### config.mk
export PLATFORM = ihp-sg13g2
export DESIGN_NAME = vga_sprite_engine
export DESIGN_NICKNAME = d
export VERILOG_FILES = /design/src/rtl/vga_sprite_engine.sv
export SDC_FILE = /design/constraint.sdc
export NUM_CORES = 1
export LEC_CHECK = 0
export BUFFER_PORTS_ARGS = -buffer_cell sg13g2_buf_4
export CORE_MARGIN = 22
export CORE_UTILIZATION = 40
export CTS_BUF_LIST = sg13g2_buf_4 sg13g2_buf_8
export DETAILED_ROUTE_END_ITERATION = 12
export PLACE_DENSITY = 0.58
export SYNTH_ARGS = -nofsm -noshare
export SYNTH_HDL_FRONTEND = slang
export SYNTH_SLANG_ARGS = --single-unit
### constraint.sdc
create_clock -name clk -period 6.95 [get_ports clk]
set_clock_uncertainty 0.05 [all_clocks]
set_input_delay 0.3475 -clock clk [delete_from_list [all_inputs] [get_ports clk]]
set_output_delay 0.3475 -clock clk [all_outputs]
set_load 0.01 [all_outputs]
### src/rtl/vga_sprite_engine.sv
// VGA raster generator with per-line sprite row prefetch in horizontal blanking
// and pending/active sprite registers swapped once per frame.
module vga_sprite_engine #(
  parameter int NUM_SPR = 2,
  parameter int SPR_W   = 64,
  parameter int SPR_H   = 48,
  parameter int H_ACT   = 640,
  parameter int H_FP    = 16,
  parameter int H_SYN   = 96,
  parameter int H_BP    = 48,
  parameter int V_ACT   = 480,
  parameter int V_FP    = 10,
  parameter int V_SYN   = 2,
  parameter int V_BP    = 33
) (
  input  logic                              clk,
  input  logic                              rst,
  input  logic                              wr_en,
  input  logic [3:0]                        wr_sel,
  input  logic [9:0]                        wr_x,
  input  logic [9:0]                        wr_y,
  input  logic [11:0]                       wr_color,
  input  logic [11:0]                       bg_color,
  output logic [$clog2(NUM_SPR*SPR_H)-1:0]  rom_addr,
  input  logic [SPR_W-1:0]                  rom_data,
  output logic                              hsync,
  output logic                              vsync,
  output logic [3:0]                        red,
  output logic [3:0]                        green,
  output logic [3:0]                        blue,
  output logic                              frame_start
);
  localparam int H_TOT = H_ACT + H_FP + H_SYN + H_BP;
  localparam int V_TOT = V_ACT + V_FP + V_SYN + V_BP;
  localparam int CW    = $clog2(H_TOT);
  localparam int RW    = $clog2(V_TOT);
  localparam int AW    = $clog2(NUM_SPR * SPR_H);
  localparam int BW    = $clog2(SPR_W);
  localparam int SW    = (NUM_SPR > 1) ? $clog2(NUM_SPR) : 1;

  localparam logic [CW-1:0] H_LAST  = CW'(H_TOT - 1);
  localparam logic [CW-1:0] H_ACT_C = CW'(H_ACT);
  localparam logic [CW-1:0] HS_BEG  = CW'(H_ACT + H_FP);
  localparam logic [CW-1:0] HS_END  = CW'(H_ACT + H_FP + H_SYN);
  localparam logic [RW-1:0] V_LAST  = RW'(V_TOT - 1);
  localparam logic [RW-1:0] V_ACT_C = RW'(V_ACT);
  localparam logic [RW-1:0] VS_BEG  = RW'(V_ACT + V_FP);
  localparam logic [RW-1:0] VS_END  = RW'(V_ACT + V_FP + V_SYN);
  localparam logic [SW-1:0] K_LAST  = SW'(NUM_SPR - 1);

  typedef enum logic [1:0] {IDLE, ADDR, LATCH} fetch_t;

  logic          pix_en;
  logic [CW-1:0] hc;
  logic [RW-1:0] vc;

  logic [9:0]       pend_x [NUM_SPR];
  logic [9:0]       pend_y [NUM_SPR];
  logic [11:0]      pend_c [NUM_SPR];
  logic [9:0]       act_x  [NUM_SPR];
  logic [9:0]       act_y  [NUM_SPR];
  logic [11:0]      act_c  [NUM_SPR];
  logic [SPR_W-1:0] row_buf[NUM_SPR];

  fetch_t        state;
  logic [SW-1:0] fk;
  logic [RW-1:0] nv;
  logic          in_rng;

  // Pixel colour for the current (hc,vc); 11-bit compares keep right-edge clipping wrap-free.
  logic [10:0] hc_x;
  logic [10:0] dx;
  logic [11:0] pix_color;
  logic        in_act;

  assign hc_x   = 11'(hc);
  assign in_act = (hc < H_ACT_C) && (vc < V_ACT_C);

  // NOTE: always_comb uses blocking assignments and sets every output first, so no latch forms.
  always_comb begin
    pix_color = bg_color;
    dx        = '0;
    for (int k = NUM_SPR - 1; k >= 0; k--) begin
      dx = hc_x - 11'(act_x[k]);
      if (hc_x >= 11'(act_x[k]) && hc_x < 11'(act_x[k]) + 11'(SPR_W) &&
          row_buf[k][BW'(SPR_W - 1) - dx[BW-1:0]])
        pix_color = act_c[k];
    end
  end

  // Address for the sprite the fetch FSM is about to request, on the line being prefetched.
  logic [RW-1:0] nv_next;
  logic [SW-1:0] ak;
  logic [RW-1:0] al;
  logic [10:0]   al_x;
  logic [10:0]   ay_x;
  logic          ak_hit;
  logic [AW-1:0] ak_addr;

  assign nv_next = (vc == V_LAST) ? '0 : vc + RW'(1);

  always_comb begin
    ak      = (state == IDLE) ? '0 : fk + SW'(1);
    al      = (state == IDLE) ? nv_next : nv;
    al_x    = 11'(al);
    ay_x    = 11'(act_y[ak]);
    ak_hit  = (al_x >= ay_x) && (al_x < ay_x + 11'(SPR_H));
    ak_addr = AW'(int'(ak) * SPR_H + int'(al_x - ay_x));
  end

  // NOTE: sequential state uses non-blocking assignments so every register samples pre-edge values.
  always_ff @(posedge clk or posedge rst) begin
    if (rst) begin
      pix_en      <= 1'b0;
      hc          <= '0;
      vc          <= '0;
      hsync       <= 1'b1;
      vsync       <= 1'b1;
      red         <= '0;
      green       <= '0;
      blue        <= '0;
      frame_start <= 1'b0;
      // NOTE: sprite register arrays are small flop banks, so they take the async reset like any flop.
      for (int k = 0; k < NUM_SPR; k++) begin
        pend_x[k] <= '0;
        pend_y[k] <= '0;
        pend_c[k] <= '0;
        act_x[k]  <= '0;
        act_y[k]  <= '0;
        act_c[k]  <= '0;
      end
    end else begin
      pix_en      <= ~pix_en;
      frame_start <= 1'b0;
      if (pix_en) begin
        if (hc == H_LAST) begin
          hc <= '0;
          vc <= (vc == V_LAST) ? '0 : vc + RW'(1);
        end else begin
          hc <= hc + CW'(1);
        end
        hsync <= !((hc >= HS_BEG) && (hc < HS_END));
        vsync <= !((vc >= VS_BEG) && (vc < VS_END));
        {red, green, blue} <= in_act ? pix_color : 12'h000;
        if (hc == '0 && vc == V_ACT_C) begin
          act_x       <= pend_x;
          act_y       <= pend_y;
          act_c       <= pend_c;
          frame_start <= 1'b1;
        end
      end
      // A write coinciding with the swap lands in pending only; the swap above sees the old value.
      for (int k = 0; k < NUM_SPR; k++) begin
        if (wr_en && wr_sel == 4'(k)) begin
          pend_x[k] <= wr_x;
          pend_y[k] <= wr_y;
          pend_c[k] <= wr_color;
        end
      end
    end
  end

  // Fetch FSM: ADDR presents the row address, LATCH captures the ROM word one clk later.
  always_ff @(posedge clk or posedge rst) begin
    if (rst) begin
      state    <= IDLE;
      fk       <= '0;
      nv       <= '0;
      in_rng   <= 1'b0;
      rom_addr <= '0;
      for (int k = 0; k < NUM_SPR; k++) row_buf[k] <= '0;
    end else begin
      case (state)
        IDLE: begin
          if (pix_en && hc == H_ACT_C) begin
            nv     <= nv_next;
            fk     <= '0;
            in_rng <= ak_hit;
            if (ak_hit) rom_addr <= ak_addr;
            state  <= ADDR;
          end
        end
        ADDR: state <= LATCH;
        LATCH: begin
          row_buf[fk] <= in_rng ? rom_data : '0;
          if (fk == K_LAST) begin
            state <= IDLE;
          end else begin
            fk     <= fk + SW'(1);
            in_rng <= ak_hit;
            if (ak_hit) rom_addr <= ak_addr;
            state  <= ADDR;
          end
        end
        default: state <= IDLE;
      endcase
    end
  end

endmodule

# == Word-level counts from Yosys, hierarchy flattened ==
# Cells that the tools add are included.
# op_classes
n_eq_ne,9
bitwise,3
magnitude_cmp,17
n_mux,33
addsub,12
multipliers,1
reduce_logical,24
# ops
cell,count
$bwmux W128,1
$mux W64,2
$demux W64 S1,1
$mux W10,6
$mux W12,3
$lt A10 B11 Y1,3
$eq A10 B10 Y1 const B,3
$ge A10 B10 Y1,3
$add A10 B7 Y11 const B,2
$mux W7,3
$add A10 B1 Y10 const B,2
$lt A10 B10 Y1 const B,2
$lt A10 B9 Y1 const B,2
$lt A6 B7 Y1 const B,2
$pmux W7 S2,1
$logic_and A1 B1 Y1,13
$bmux W1 S6,2
$sub A6 B6 Y6,2
$sub A6 B6 Y6 const A,2
$add A10 B6 Y11 const B,1
$eq A10 B9 Y1 const B,1
$ge A10 B10 Y1 const B,1
$ge A10 B9 Y1 const B,1
$logic_not A10 Y1,1
23 further kinds,39
# word_totals
word_cells,127
output_inout_bits,22
register_bits,313
inputBits,115

# == Longest topological paths before layout ==
# Gate-level depths: netlist of the first run.
# logic_depth
ltp_word,12
mapped_depth,16

# == Worst setup path before layout of the first run ==
# OpenSTA, ideal clock, no wires.
# synth_timing
path_type,register to register
start,register hc[0]
end,register blue[0]
period_less_slack_ns,2.059
setup_slack_ns,4.891
arrival_time_ns,1.882
path_stages_with_launch,16
setup_ns,0.127
path_buffers,5
required_ns,6.773
path_cell_list,dfrbpq_1 > buf_8 > nand2b_2 > a21oi_2 > xnor2_1 > buf_4 > buf_4 > mux2_1 > a221oi_1 > a21oi_1 > mux4_1 > a221oi_1 > buf_2 > buf_8 > mux2_1 > o21ai_1
# synth_via
elab_chain_len,8
elab_cells_between_ends,21
cone_classes,add/sub (4); order compare (5); mux (7); reduce/logical (5)
# synth_rtl
element,line_no,source
from (decl),54,logic [CW-1:0] hc;
from (signal assigned),140,hc <= hc + CW'(1);
$sub A6 B6 Y6,84,dx = hc_x - 11'(act_x[k]);
$sub A6 B6 Y6,86,row_buf[k][BW'(SPR_W - 1) - dx[BW-1:0]])
$bmux W1 S6,86,
$mux W1 (not written as such),86,
$logic_and A1 B1 Y1,85,if (hc_x >= 11'(act_x[k]) && hc_x < 11'(act_x[k]) + 11'(SPR_W) &&
$mux W12 (2 in a row),85,
$mux W12 (*),144,"{red, green, blue} <= in_act ? pix_color : 12'h000;"
to (signal assigned),144,
to (decl),30,"output logic [3:0] blue,"
# Every way passes the cells marked *; elsewhere a longest branch is shown, timed or not. The select of a mux whose other input is x is not followed.
# A chain may end at the register's enable or synchronous reset.

# == Worst setup path in the final report of the first run ==
# layout_timing
start,register hc[1]
end,register blue[0]
# Same word-level chain as after synthesis.

==> impl_metrics.json, run 1 <==
{
  "status": "finished clean",
  "end_kind": "register",
  "cts-root-buf": "buf_8",
  "synth-seq-cells": 313,
  "grt_pass1_wl_um": 88000,
  "dp.cells": 1769,
  "drive_gt1_frac": 0.1143,
  "finalSetupViolCount": 0,
  "ios": 137,
  "synth-compound-area-share": 0.1078,
  "postRouteWirelength_um": 56860,
  "ys_seq_area_frac": 0.5224,
  "yosysMostFrequentCell": "dfrbpq_1",
  "wl_per_cell_um": 31.24,
  "top_layer": "Metal4",
  "rsz0062_at_grt": "false",
  "area_delta_synth_final_pct": 9.903,
  "fin_setup_tns_ns": 0,
  "drt-metal2-wl_um": 29630,
  "worstPathArrival_ns": 3.46,
  "synth_area_leader_cell": "dfrbpq_1",
  "fin_nets": 1935,
  "grt_max_degree": 9,
  "path_depth": 14,
  "via_per_inst": 6.511,
  "die_area_um2": 99150,
  "overflow": 0,
  "synth_area_um2": 29350,
  "r2r_cells": 14,
  "maxCapViolCount": 0,
  "avgSynthCellArea_um2": 18.36,
  "drv_fanout": 0,
  "synth_xor_area_frac": 0.02918,
  "crit_top_cell": "buf_1",
  "rrSetupSlack_ns": 3.61,
  "tightestPinTransition_ns": 0.7848,
  "start_util": 0.4040,
  "ys_warn_count": 1,
  "dieWidth_um": 314.9,
  "synthFlopType": "dfrbpq_1",
  "worstSkewPairLatency_ns": 0.30,
  "startpoint_type": "register",
  "hold_viol": 0,
  "crit_start": "hc[1]$_DFFE_PP0P_",
  "period_share": 0.4812,
  "synth-simple-area-share": 0.1412,
  "cts_buffer_depth": 3,
  "cts_setup_buffers": 0,
  "vdd_ir_drop_max_mv": 1.456,
  "critPathKind": "reg -> reg",
  "slew_viol_final": 0,
  "die_y_um": 314.9,
  "r2r-start": "hc[1]$_DFFE_PP0P_",
  "synth_comb_area_leader": "simple AND/OR/NAND/NOR gates",
  "cp_max_fo": 8,
  "antenna_found_initial": 0,
  "insertedDiodeCount": 0,
  "post_layout_nonfiller_instances": 1820,
  "cpLargestDelayFamily": "compound AO/OA/AOI/OAI gates",
  "min_path_type": "in -> reg",
  "core_area_um2": 72660,
  "ctsHtreeMaxLevel": 3,
  "gp_congestion": 0.5374,
  "muxShareOfSynthArea": 0.1367,
  "slowest_stage": "a221oi_1",
  "synth_area_leaders": "dfrbpq_1, mux2_1, o21ai_1, nand2_1, mux4_1",
  "first_pass_iters": 5,
  "first_iter_violations": 488,
  "cts_resized": 0,
  "cp.required_ns": 7.07,
  "yosysUniqueCellTypes": 42,
  "reg2reg_to": "blue[0]$_DFFE_PP0P_",
  "vias": 11850,
  "slew_headroom": 0.6870,
  "leakagePower_nw": 2724,
  "fmax_mhz": 299.0,
  "ant_nets": 0,
  "cp_cell_sequence": "buf_1 -> nand2b_1 -> a21oi_1 -> xnor2_1 -> buf_1 -> buf_1 -> mux2_1 -> a21oi_1 -> a221oi_1 -> or4_1 -> a221oi_1 -> nand2b_2 -> buf_1 -> o21ai_1",
  "io_buffers": 136,
  "synth_top_area_frac": 0.5224,
  "timing.critical_path.to": "blue[0]$_DFFE_PP0P_",
  "ctsHoldBuffers": 0,
  "critPathBufInv": 4,
  "synthTopCellsByCount": "dfrbpq_1, nand2_1, o21ai_1",
  "wl_metal4_um": 702,
  "syn_inst": 1599,
  "cts_tree": "built",
  "p_per_area_nw_per_um2": 110.1,
  "drc": 0,
  "cts_made_buffers": 49,
  "grt_pass1_vias": 12710,
  "fin_crit_ns": 3.344,
  "num-fill-cells": 4259,
  "crit_path_max_incr_delay_ns": 0.50,
  "grt.total_usage": 0.07501,
  "taps": 0,
  "synth_nets": 1714,
  "wl_metal3_um": 26530,
  "cts.sinks": 313,
  "path_clk_slew_ns": 0.03,
  "rows": 71,
  "hpwlAfterDp_um": 45750
}
## cell usage in the layout, fill, tap and decap left out, types with 2 or more instances in the layout
cell type | netlist | final
a21o_1 | 12 | 12
a21oi_1 | 34 | 34
a21oi_2 | 5 | 5
a221oi_1 | 21 | 21
a22oi_1 | 24 | 24
and2_1 | 26 | 26
and3_1 | 3 | 3
and4_1 | 5 | 5
buf_1 | 81 | 163
buf_4 | 16 | 136
buf_8 | 17 | 49
dfrbpq_1 | 313 | 313
inv_1 | 74 | 75
mux2_1 | 178 | 178
mux2_2 | 3 | 3
mux4_1 | 19 | 19
nand2_1 | 264 | 264
nand2_2 | 2 | 2
nand2b_1 | 23 | 23
nand2b_2 | 2 | 2
nand3_1 | 30 | 30
nand3b_1 | 5 | 5
nand4_1 | 11 | 11
nor2_1 | 47 | 47
nor2_2 | 3 | 3
nor2b_1 | 28 | 28
nor2b_2 | 2 | 2
nor3_1 | 29 | 29
nor4_1 | 5 | 5
o21ai_1 | 226 | 226
or2_1 | 5 | 5
or3_1 | 2 | 2
or4_1 | 5 | 5
xnor2_1 | 40 | 40
xor2_1 | 19 | 19
## routing by layer
metal | vias to the layer above | GRT usage
Metal1 | 6196 | -
Metal2 | 5494 | 0.1780
Metal4 | 0 | 0
Metal3 | 160 | 0.1269
Metal5 | - | 0
## worst register-to-register path, delay by kind of cell (launching register included)
kind / cells / stage delay [ns]
buffers and inverters: 4 / 0.84
muxes: 1 / 0.20
DFF: 1 / 0.23
and+or+nand+nor: 3 / 0.60
AOI/OAI and AO/OA: 5 / 0.89
xor gates and xnor gates: 1 / 0.42
## how the worst min path moves through the flow
stage	cells past startpoint	end	from	slack, ns
finish	2	pend_y[0]$_DFFE_PP0P_	wr_y[0]	0.19
detailed placement	2	act_c[9]$_DFFE_PP0P_	pend_c[9]$_DFFE_PP0P_	0.23
CTS	2	pend_y[5]$_DFFE_PP0P_	wr_y[5]	0.16
global route	2	pend_y[16]$_DFFE_PP0P_	wr_y[6]	0.15
floorplan	1	state[1]$_DFFE_PP0P_	state[1]$_DFFE_PP0P_	0.21
global placement	2	act_c[3]$_DFFE_PP0P_	pend_c[3]$_DFFE_PP0P_	0.22
## flip-flops by register name (all words and copies together), names as in the netlist
signal / flops
row_buf: 128
act_c: 24
pend_c: 24
act_x: 20
act_y: 20
pend_x: 20
pend_y: 20
hc: 10
nv: 10
vc: 10
rom_addr: 7
blue: 4
green: 4
red: 4
state: 2
fk: 1
frame_start: 1
hsync: 1
in_rng: 1
pix_en: 1
vsync: 1
## stage by stage
| stage | cell area, um^2 | utilization | power, mW | setup WS [ns] | hold slack [ns] |
|---|---|---|---|---|---|
| floorplan | 29350 | - | 2.574 | 1.068 | 0.2077 |
| global placement | 31080 | 0.4278 | 2.602 | 3.709 | 0.2200 |
| detailed placement | 31080 | 0.4278 | 2.605 | 3.588 | 0.2258 |
| CTS | 32260 | 0.4440 | 3.564 | 3.591 | 0.1611 |
| global route | 32260 | 0.4440 | 3.636 | 3.333 | 0.1451 |
| finish | 32260 | 0.4440 | 3.551 | 3.606 | 0.1927 |
## logic make-up after synthesis
group,Yosys count
AO/OA/AOI/OAI,323
XOR/XNOR,59
AND/OR/NAND/NOR,500
buffers and inverters,204
flip-flops,313
multiplexers,200
## where the power goes
part / internal (mW) / switching, mW / total (mW)
clock: 0.523 / 0.445 / 0.970
sequential: 2.43 / 0.0303 / 2.46
combinational: 0.0732 / 0.0442 / 0.118
total: 3.03 / 0.519 / 3.55
## layout make-up
cell class / instances / area, um^2 / area share
clock buffers: 49 / 1156 / 0.03583
repair buffers: 299 / 3157 / 0.09787
multi-input cells: 1082 / 12180 / 0.3775
inverters: 75 / 410.1 / 0.01271
flip-flops and latches: 313 / 15330 / 0.4753
clock inverters: 2 / 23.59 / 0.0007312
Note: power is estimated with default switching activity, not from simulation.
==> run 2: changes to the inputs <==
--- a/config.mk
+++ b/config.mk
@@ -5,12 +5,13 @@
 export SDC_FILE = /design/constraint.sdc
 export NUM_CORES = 1
 export LEC_CHECK = 0
+export ABC_AREA = 1
 export BUFFER_PORTS_ARGS = -buffer_cell sg13g2_buf_4
 export CORE_MARGIN = 22
 export CORE_UTILIZATION = 40
 export CTS_BUF_LIST = sg13g2_buf_4 sg13g2_buf_8
 export DETAILED_ROUTE_END_ITERATION = 12
-export PLACE_DENSITY = 0.58
+export PLACE_DENSITY = 0.59
 export SYNTH_ARGS = -nofsm -noshare
 export SYNTH_HDL_FRONTEND = slang
 export SYNTH_SLANG_ARGS = --single-unit
==> constraint.sdc (replaced) <==
create_clock -name clk -period 3.2 [get_ports clk]
set_clock_uncertainty 0.05 [all_clocks]
set_input_delay 0.16 -clock clk [delete_from_list [all_inputs] [get_ports clk]]
set_output_delay 0.16 -clock clk [all_outputs]
set_load 0.01 [all_outputs]
==> run 2 against run 1 <==
  * Synthesized area shrank 3.4%
  * Global-route usage is essentially flat
  * Hold slack lost 0.16 ns
  * Via count grew 9.2%
  * Design area grew 1.9%
  * Fmax grew 26%
  * Die area shrank 2.9%
  * Non-clock buffer count grew 83
  * Core utilization grew 2.3 points
  * Sequential power grew 120%
==> impl_metrics.json, run 2 <==
{
  "cp_cell_sequence": "inv_2 -> nand2_1 -> a21oi_1 -> xor2_1 -> buf_1 -> buf_1 -> a21oi_1 -> o21ai_1 -> nand3_1 -> nand3_1 -> nand3_1 -> nand3_1 -> nand2_1 -> nand2_2 -> buf_1 -> nor2_1 -> nor2_1 -> nand2_1 -> nand2_1",
  "cts.sinks": 313,
  "ys_seq_area_frac": 0.5408,
  "via_per_inst": 5.946,
  "synth_top_area_frac": 0.5408,
  "yosysMostFrequentCell": "nand2_1",
  "min_path_type": "in -> reg",
  "leakagePower_nw": 2510,
  "place_worst_setup_slack_ns": 0.5635,
  "first_pass_iters": 5,
  "ctsHtreeMaxLevel": 3,
  "period_share": 0.8279,
  "cp_max_fo": 8,
  "r2r-start": "hc[0]$_DFFE_PP0P_",
  "grt_max_degree": 9,
  "path_clk_slew_ns": 0.03,
  "antenna_found_initial": 0,
  "drv_fanout": 0,
  "top_register": "row_buf",
  "dp.cells": 2068,
  "synth_area_leader_cell": "dfrbpq_1",
  "cts-root-buf": "buf_8",
  "slew_viol_final": 0,
  "io_buffers": 136,
  "seqPwrFrac": 0.690,
  "overflow": 0,
  "final_cell_mix": "nand2_1, dfrbpq_1, o21ai_1",
  "finalSetupViolCount": 0,
  "area_delta_synth_final_pct": 15.97,
  "startpoint_type": "register",
  "rows": 70,
  "cts_setup_buffers": 0,
  "ys_warn_count": 1,
  "synth_area_leaders": "dfrbpq_1, o21ai_1, nand2_1, nand3_1, a21oi_1",
  "die_area_um2": 96260,
  "postRouteWirelength_um": 55660,
  "setup_slack_ns": 0.5506,
  "dieWidth_um": 310.3,
  "wl_per_cell_um": 25.57,
  "cp.required_ns": 3.32,
  "insertedDiodeCount": 0,
  "swShare": 0.1490,
  "synth-seq-cells": 313,
  "slowest_stage": "xor2_1",
  "avgSynthCellArea_um2": 15.34,
  "largestRegisters": "row_buf (128), act_c (24), pend_c (24)",
  "fin_nets": 2290,
  "syn_inst": 1848,
  "num-fill-cells": 4243,
  "post_layout_nonfiller_instances": 2177,
  "synthFlopType": "dfrbpq_1",
  "worstPathArrival_ns": 2.77,
  "end_kind": "register",
  "cts_buffer_depth": 3,
  "largest_reg_flops": 128,
  "comb_power_share": 0.037,
  "start_util": 0.4030,
  "grt_pass1_wl_um": 86740,
  "taps": 0,
  "cts_tree": "built",
  "fin_setup_tns_ns": 0,
  "die_y_um": 310.3,
  "grt_pass1_vias": 13210,
  "hpwlAfterDp_um": 44360,
  "ios": 137,
  "power.switching_mw": 1.147,
  "yosysUniqueCellTypes": 32,
  "vdd_ir_drop_max_mv": 5.435,
  "synth_nets": 1963,
  "crit_start": "hc[0]$_DFFE_PP0P_",
  "cts_made_buffers": 49,
  "p_int_mw": 6.548,
  "critPathKind": "reg -> reg",
  "fin_util": 0.4673,
  "core_area_um2": 70360,
  "slew_headroom": 0.7417,
  "ant_nets": 0,
  "drc": 0,
  "timing.critical_path.to": "blue[0]$_DFFE_PP0P_",
  "synthTopCellsByCount": "nand2_1, dfrbpq_1, o21ai_1",
  "final_common_cell": "nand2_1",
  "rrSetupSlack_ns": 0.55,
  "fmax_mhz": 377.5,
  "worstSkewPairLatency_ns": 0.29,
  "crit_path_max_incr_delay_ns": 0.37,
  "vias": 12950,
  "rsz0062_at_grt": "false",
  "power_frac_clock": 0.273,
  "maxCapViolCount": 0,
  "status": "finished clean",
  "whs_ns": 0.03212,
  "tightestPinTransition_ns": 0.6476,
  "synth_area_um2": 28360,
  "gp_congestion": 0.5177,
  "first_iter_violations": 644,
  "drive_gt1_frac": 0.1079,
  "fin_crit_ns": 2.649,
  "reg2reg_to": "blue[0]$_DFFE_PP0P_",
  "p_per_area_nw_per_um2": 234.1,
  "r2r_cells": 19,
  "grt.total_usage": 0.07459,
  "hold_viol": 0
}
[run 2: changes by cell type in the layout (fill, tap and decap cells not counted), sizes merged, moves of 27 or more]
cell / before / now
mux2: 181 / 43
dlygate4sd3: 0 / 56
a21oi: 39 / 140
nand2: 266 / 340
nor2: 50 / 157
nand3: 30 / 153
inv: 77 / 232
o21ai: 226 / 261
buf: 348 / 375
[run 2: timing repair]
item / 4_1_cts / 5_1_grt
endpoints found under the hold margin: 92 / 3
resized for setup: 0 / 0
hold buffers: 53 / 3
endpoints found under the setup margin: 0 / 0
[run 2: worst max-delay path, delay by kind of cell, from the launching register on]
| kind | cells | cell delay [ns] |
|---|---|---|
| xor gates and xnor gates | 1 | 0.37 |
| AOI/OAI and AO/OA | 3 | 0.29 |
| DFF | 1 | 0.23 |
| and+or+nand+nor | 11 | 0.91 |
| buffers and inverters | 4 | 0.67 |
[run 2: logic make-up (layout without fill, tap and decap cells)]
kind of cell / count (synthesis) / count (layout) / synth area share
buffers and inverters: 334 / 663 / 0.07743
XOR/XNOR: 42 / 42 / 0.02150
AND/OR/NAND/NOR: 698 / 698 / 0.1966
AO/OA/AOI/OAI: 418 / 418 / 0.1362
multiplexers: 43 / 43 / 0.02752
flip-flops: 313 / 313 / 0.5408
[run 2: how the worst min path moves through the flow]
stage | from | cells after the start | to
after floorplan | state[1]$_DFFE_PP0P_ | 1 | state[1]$_DFFE_PP0P_
after global placement | state[1]$_DFFE_PP0P_ | 1 | state[1]$_DFFE_PP0P_
after detailed placement | state[1]$_DFFE_PP0P_ | 1 | state[1]$_DFFE_PP0P_
after CTS | wr_x[2] | 3 | pend_x[2]$_DFFE_PP0P_
after global routing | rom_data[5] | 3 | row_buf[69]$_DFFE_PP0P_
final | wr_x[2] | 3 | pend_x[2]$_DFFE_PP0P_
[run 2: stage by stage]
| step | power (mW) | cell area [um^2] |
|---|---|---|
| 2_1_floorplan | 5.492 | 28360 |
| 3_3_place_gp | 5.599 | 30780 |
| 5_1_grt | 7.903 | 32880 |
| 6_report | 7.697 | 32880 |
| 3_5_place_dp | 5.606 | 30780 |
| 4_1_cts | 7.734 | 32830 |
[run 2: layout make-up]
class,count,area [um^2],share of cell area
Sequential cell,313,15330,0.4663
Multi-Input combinational cell,1201,10830,0.3292
Timing Repair Buffer,382,4277,0.1301
Inverter,228,1263,0.03840
Clock buffer,49,1156,0.03515
Clock inverter,4,27.22,0.0008277
[run 2: per-layer routing]
metal / GRT usage / up-vias / wire [um]
Metal5: 0 / - / 27
Metal4: 0.0007050 / 5 / 1386
Metal3: 0.1196 / 217 / 24550
Metal2: 0.1847 / 5837 / 29700
Metal1: - / 6886 / -
[run 2: power by group through the flow]
stage	registers (mW)	clock network [mW]	logic [mW]
4_1_cts	5.32	2.13	0.284
3_5_place_dp	5.36	0	0.242
5_1_grt	5.32	2.26	0.315
2_1_floorplan	5.38	0	0.115
6_report	5.31	2.10	0.282
3_3_place_gp	5.36	0	0.237
==> run 3: changes to the inputs <==
--- a/config.mk
+++ b/config.mk
@@ -11,7 +11,7 @@
 export CORE_UTILIZATION = 40
 export CTS_BUF_LIST = sg13g2_buf_4 sg13g2_buf_8
 export DETAILED_ROUTE_END_ITERATION = 12
-export PLACE_DENSITY = 0.59
+export PLACE_DENSITY = 0.61
 export SYNTH_ARGS = -nofsm -noshare
 export SYNTH_HDL_FRONTEND = slang
 export SYNTH_SLANG_ARGS = --single-unit
==> constraint.sdc (replaced) <==
create_clock -name clk -period 2.14 [get_ports clk]
set_clock_uncertainty 0.05 [all_clocks]
set_input_delay 0.107 -clock clk [delete_from_list [all_inputs] [get_ports clk]]
set_output_delay 0.107 -clock clk [all_outputs]
set_load 0.01 [all_outputs]
==> run 3 against run 2 <==
  * Worst setup slack got worse by 0.45 ns
  * Total power rose by 51%
  * Critical path depth rose by 2
  * Register-to-register slack got worse by 0.45 ns
  * Die area did not move
  * Non-clock buffer count rose by 102
  * Via count rose by 3.0%
  * Sequential power rose by 50%
  * Design area rose by 5.3%
  * Global-route usage rose by 0.30 points
  * Critical endpoint is now green[0]$_DFFE_PP0P_
  * Highest routed layer is now Metal4
==> impl_metrics.json, run 3 (synthesis results as in run 2) <==
{
  "r2r-start": "hc[1]$_DFFE_PP0P_",
  "cp_max_fo": 8,
  "cts-root-buf": "buf_8",
  "startpoint_type": "register",
  "first_iter_violations": 614,
  "final_common_cell": "nand2_1",
  "placedInstanceArea_um2": 31460,
  "ant_nets": 0,
  "io_buffers": 136,
  "overflow": 0,
  "ios": 137,
  "hold_viol": 0,
  "final_cell_mix": "nand2_1, dfrbpq_1, o21ai_1",
  "fin_crit_ns": 2.038,
  "end_kind": "register",
  "status": "finished clean",
  "r2r_cells": 21,
  "power_mw": 11.58,
  "finalSetupViolCount": 0,
  "antenna_found_initial": 0,
  "core_area_um2": 70360,
  "hpwlAfterDp_um": 45270,
  "area_delta_synth_final_pct": 22.06,
  "maxCapViolCount": 0,
  "vdd_ir_drop_max_mv": 11.22,
  "slew_viol_final": 0,
  "reg2reg_to": "green[0]$_DFFE_PP0P_",
  "whs_endpoint": "row_buf[100]$_DFFE_PP0P_",
  "via_per_inst": 5.851,
  "grt_pass1_wl_um": 90560,
  "leakagePower_nw": 2459,
  "drc": 0,
  "path_clk_slew_ns": 0.03,
  "drive_gt1_frac": 0.1435,
  "insertedDiodeCount": 0,
  "die_y_um": 310.3,
  "top_register": "row_buf",
  "postRouteWirelength_um": 58200,
  "fin_nets": 2392,
  "hp-start": "rom_data[36]",
  "hold_path_depth": 5,
  "worstPathArrival_ns": 2.16,
  "start_util": 0.4030,
  "cts_buffer_depth": 3,
  "min_path_type": "in -> reg",
  "drv_fanout": 0,
  "cts.sinks": 313,
  "whs_ns": 0.02066,
  "grt_pass1_vias": 13680,
  "place_worst_setup_slack_ns": -0.02984,
  "cts_tree": "built",
  "gp_congestion": 0.5207,
  "die_area_um2": 96260,
  "grt.total_usage": 0.07760,
  "period_share": 0.9525,
  "wl_per_cell_um": 25.55,
  "taps": 0,
  "vias": 13330,
  "fin_util": 0.4919,
  "ctsHtreeMaxLevel": 3,
  "largestRegisters": "row_buf (128), act_c (24), pend_c (24)",
  "rrSetupSlack_ns": 0.10,
  "final_area_um2": 34610,
  "fmax_mhz": 490.6,
  "setup_slack_ns": 0.1017,
  "cts_made_buffers": 49,
  "worstSkewPairLatency_ns": 0.29,
  "tightestPinTransition_ns": 0.5013,
  "largest_reg_flops": 128,
  "rows": 70,
  "slew_headroom": 0.8001,
  "critPathKind": "reg -> reg",
  "first_pass_iters": 4,
  "cp.required_ns": 2.26,
  "grt_max_degree": 9,
  "dieWidth_um": 310.3,
  "p_per_area_nw_per_um2": 334.7
}
==> run 3: how the worst max path moves through the flow <==
| stage | from | to | slack [ns] | depth (start not counted) |
|---|---|---|---|---|
| after floorplan | rst | act_c[0]$_DFFE_PP0P_ | 0.41 | 1 |
| after global placement | hc[1]$_DFFE_PP0P_ | red[3]$_DFFE_PP0P_ | 0.01 | 20 |
| after detailed placement | hc[1]$_DFFE_PP0P_ | blue[0]$_DFFE_PP0P_ | -0.03 | 21 |
| after CTS | hc[1]$_DFFE_PP0P_ | blue[0]$_DFFE_PP0P_ | 0.004 | 21 |
| after global routing | hc[1]$_DFFE_PP0P_ | green[0]$_DFFE_PP0P_ | -0.06 | 21 |
| final | hc[1]$_DFFE_PP0P_ | green[0]$_DFFE_PP0P_ | 0.10 | 21 |
==> run 3: area by class of cell <==
type                       instances  area, um^2
fill                            4037       35750
sequential                       313       15340
multi-input combinational       1201       10910
timing repair buffer             484        5895
inverter                         228        1283
clock buffer                      49        1156
clock inverter                     3       21.77
==> run 3: timing repair <==
| action | in CTS | in global routing |
|---|---|---|
| pin swaps | 1 | 37 |
| setup endpoints to repair | 5 | 20 |
| setup buffers | 1 | 19 |
| hold endpoints to repair | 170 | 1 |
| gates resized for setup | 2 | 67 |
| hold buffers | 90 | 1 |
==> run 3: per-layer routing <==
metal | wire, um | vias to the layer above | track usage
Metal5 | 0 | - | 0
Metal4 | 1648 | 0 | 0.002467
Metal3 | 25910 | 237 | 0.1259
Metal2 | 30640 | 5983 | 0.1885
Metal1 | - | 7108 | -
==> run 3: power breakdown <==
group	internal (mW)	switching, mW
clock network	1.70	1.47
logic	0.269	0.200
registers	7.86	0.0842
==> run 3: critical path: stages (launching register included) <==
cell and delay, ns:
dfrbpq_1 0.18, inv_2 0.06, nand2_2 0.06, a21oi_2 0.08
xor2_1 0.14, buf_8 0.11, buf_16 0.08, inv_4 0.04
buf_8 0.08, o21ai_1 0.12, nand3_1 0.12, nand3_1 0.06
nand3_1 0.12, nand3b_1 0.08, nand2_2 0.10, nand2_2 0.06
buf_8 0.09, buf_8 0.08, buf_1 0.07, nand3_1 0.07
nand2_1 0.04, nand2_1 0.04
==> run 3: through the flow <==
step                      TNS [ns]  std cells
after floorplan                  0       1848
after global placement           0       2117
after detailed placement  -0.02984       2117
after CTS                        0       2260
after global routing       -0.2986       2278
final                            0       2278
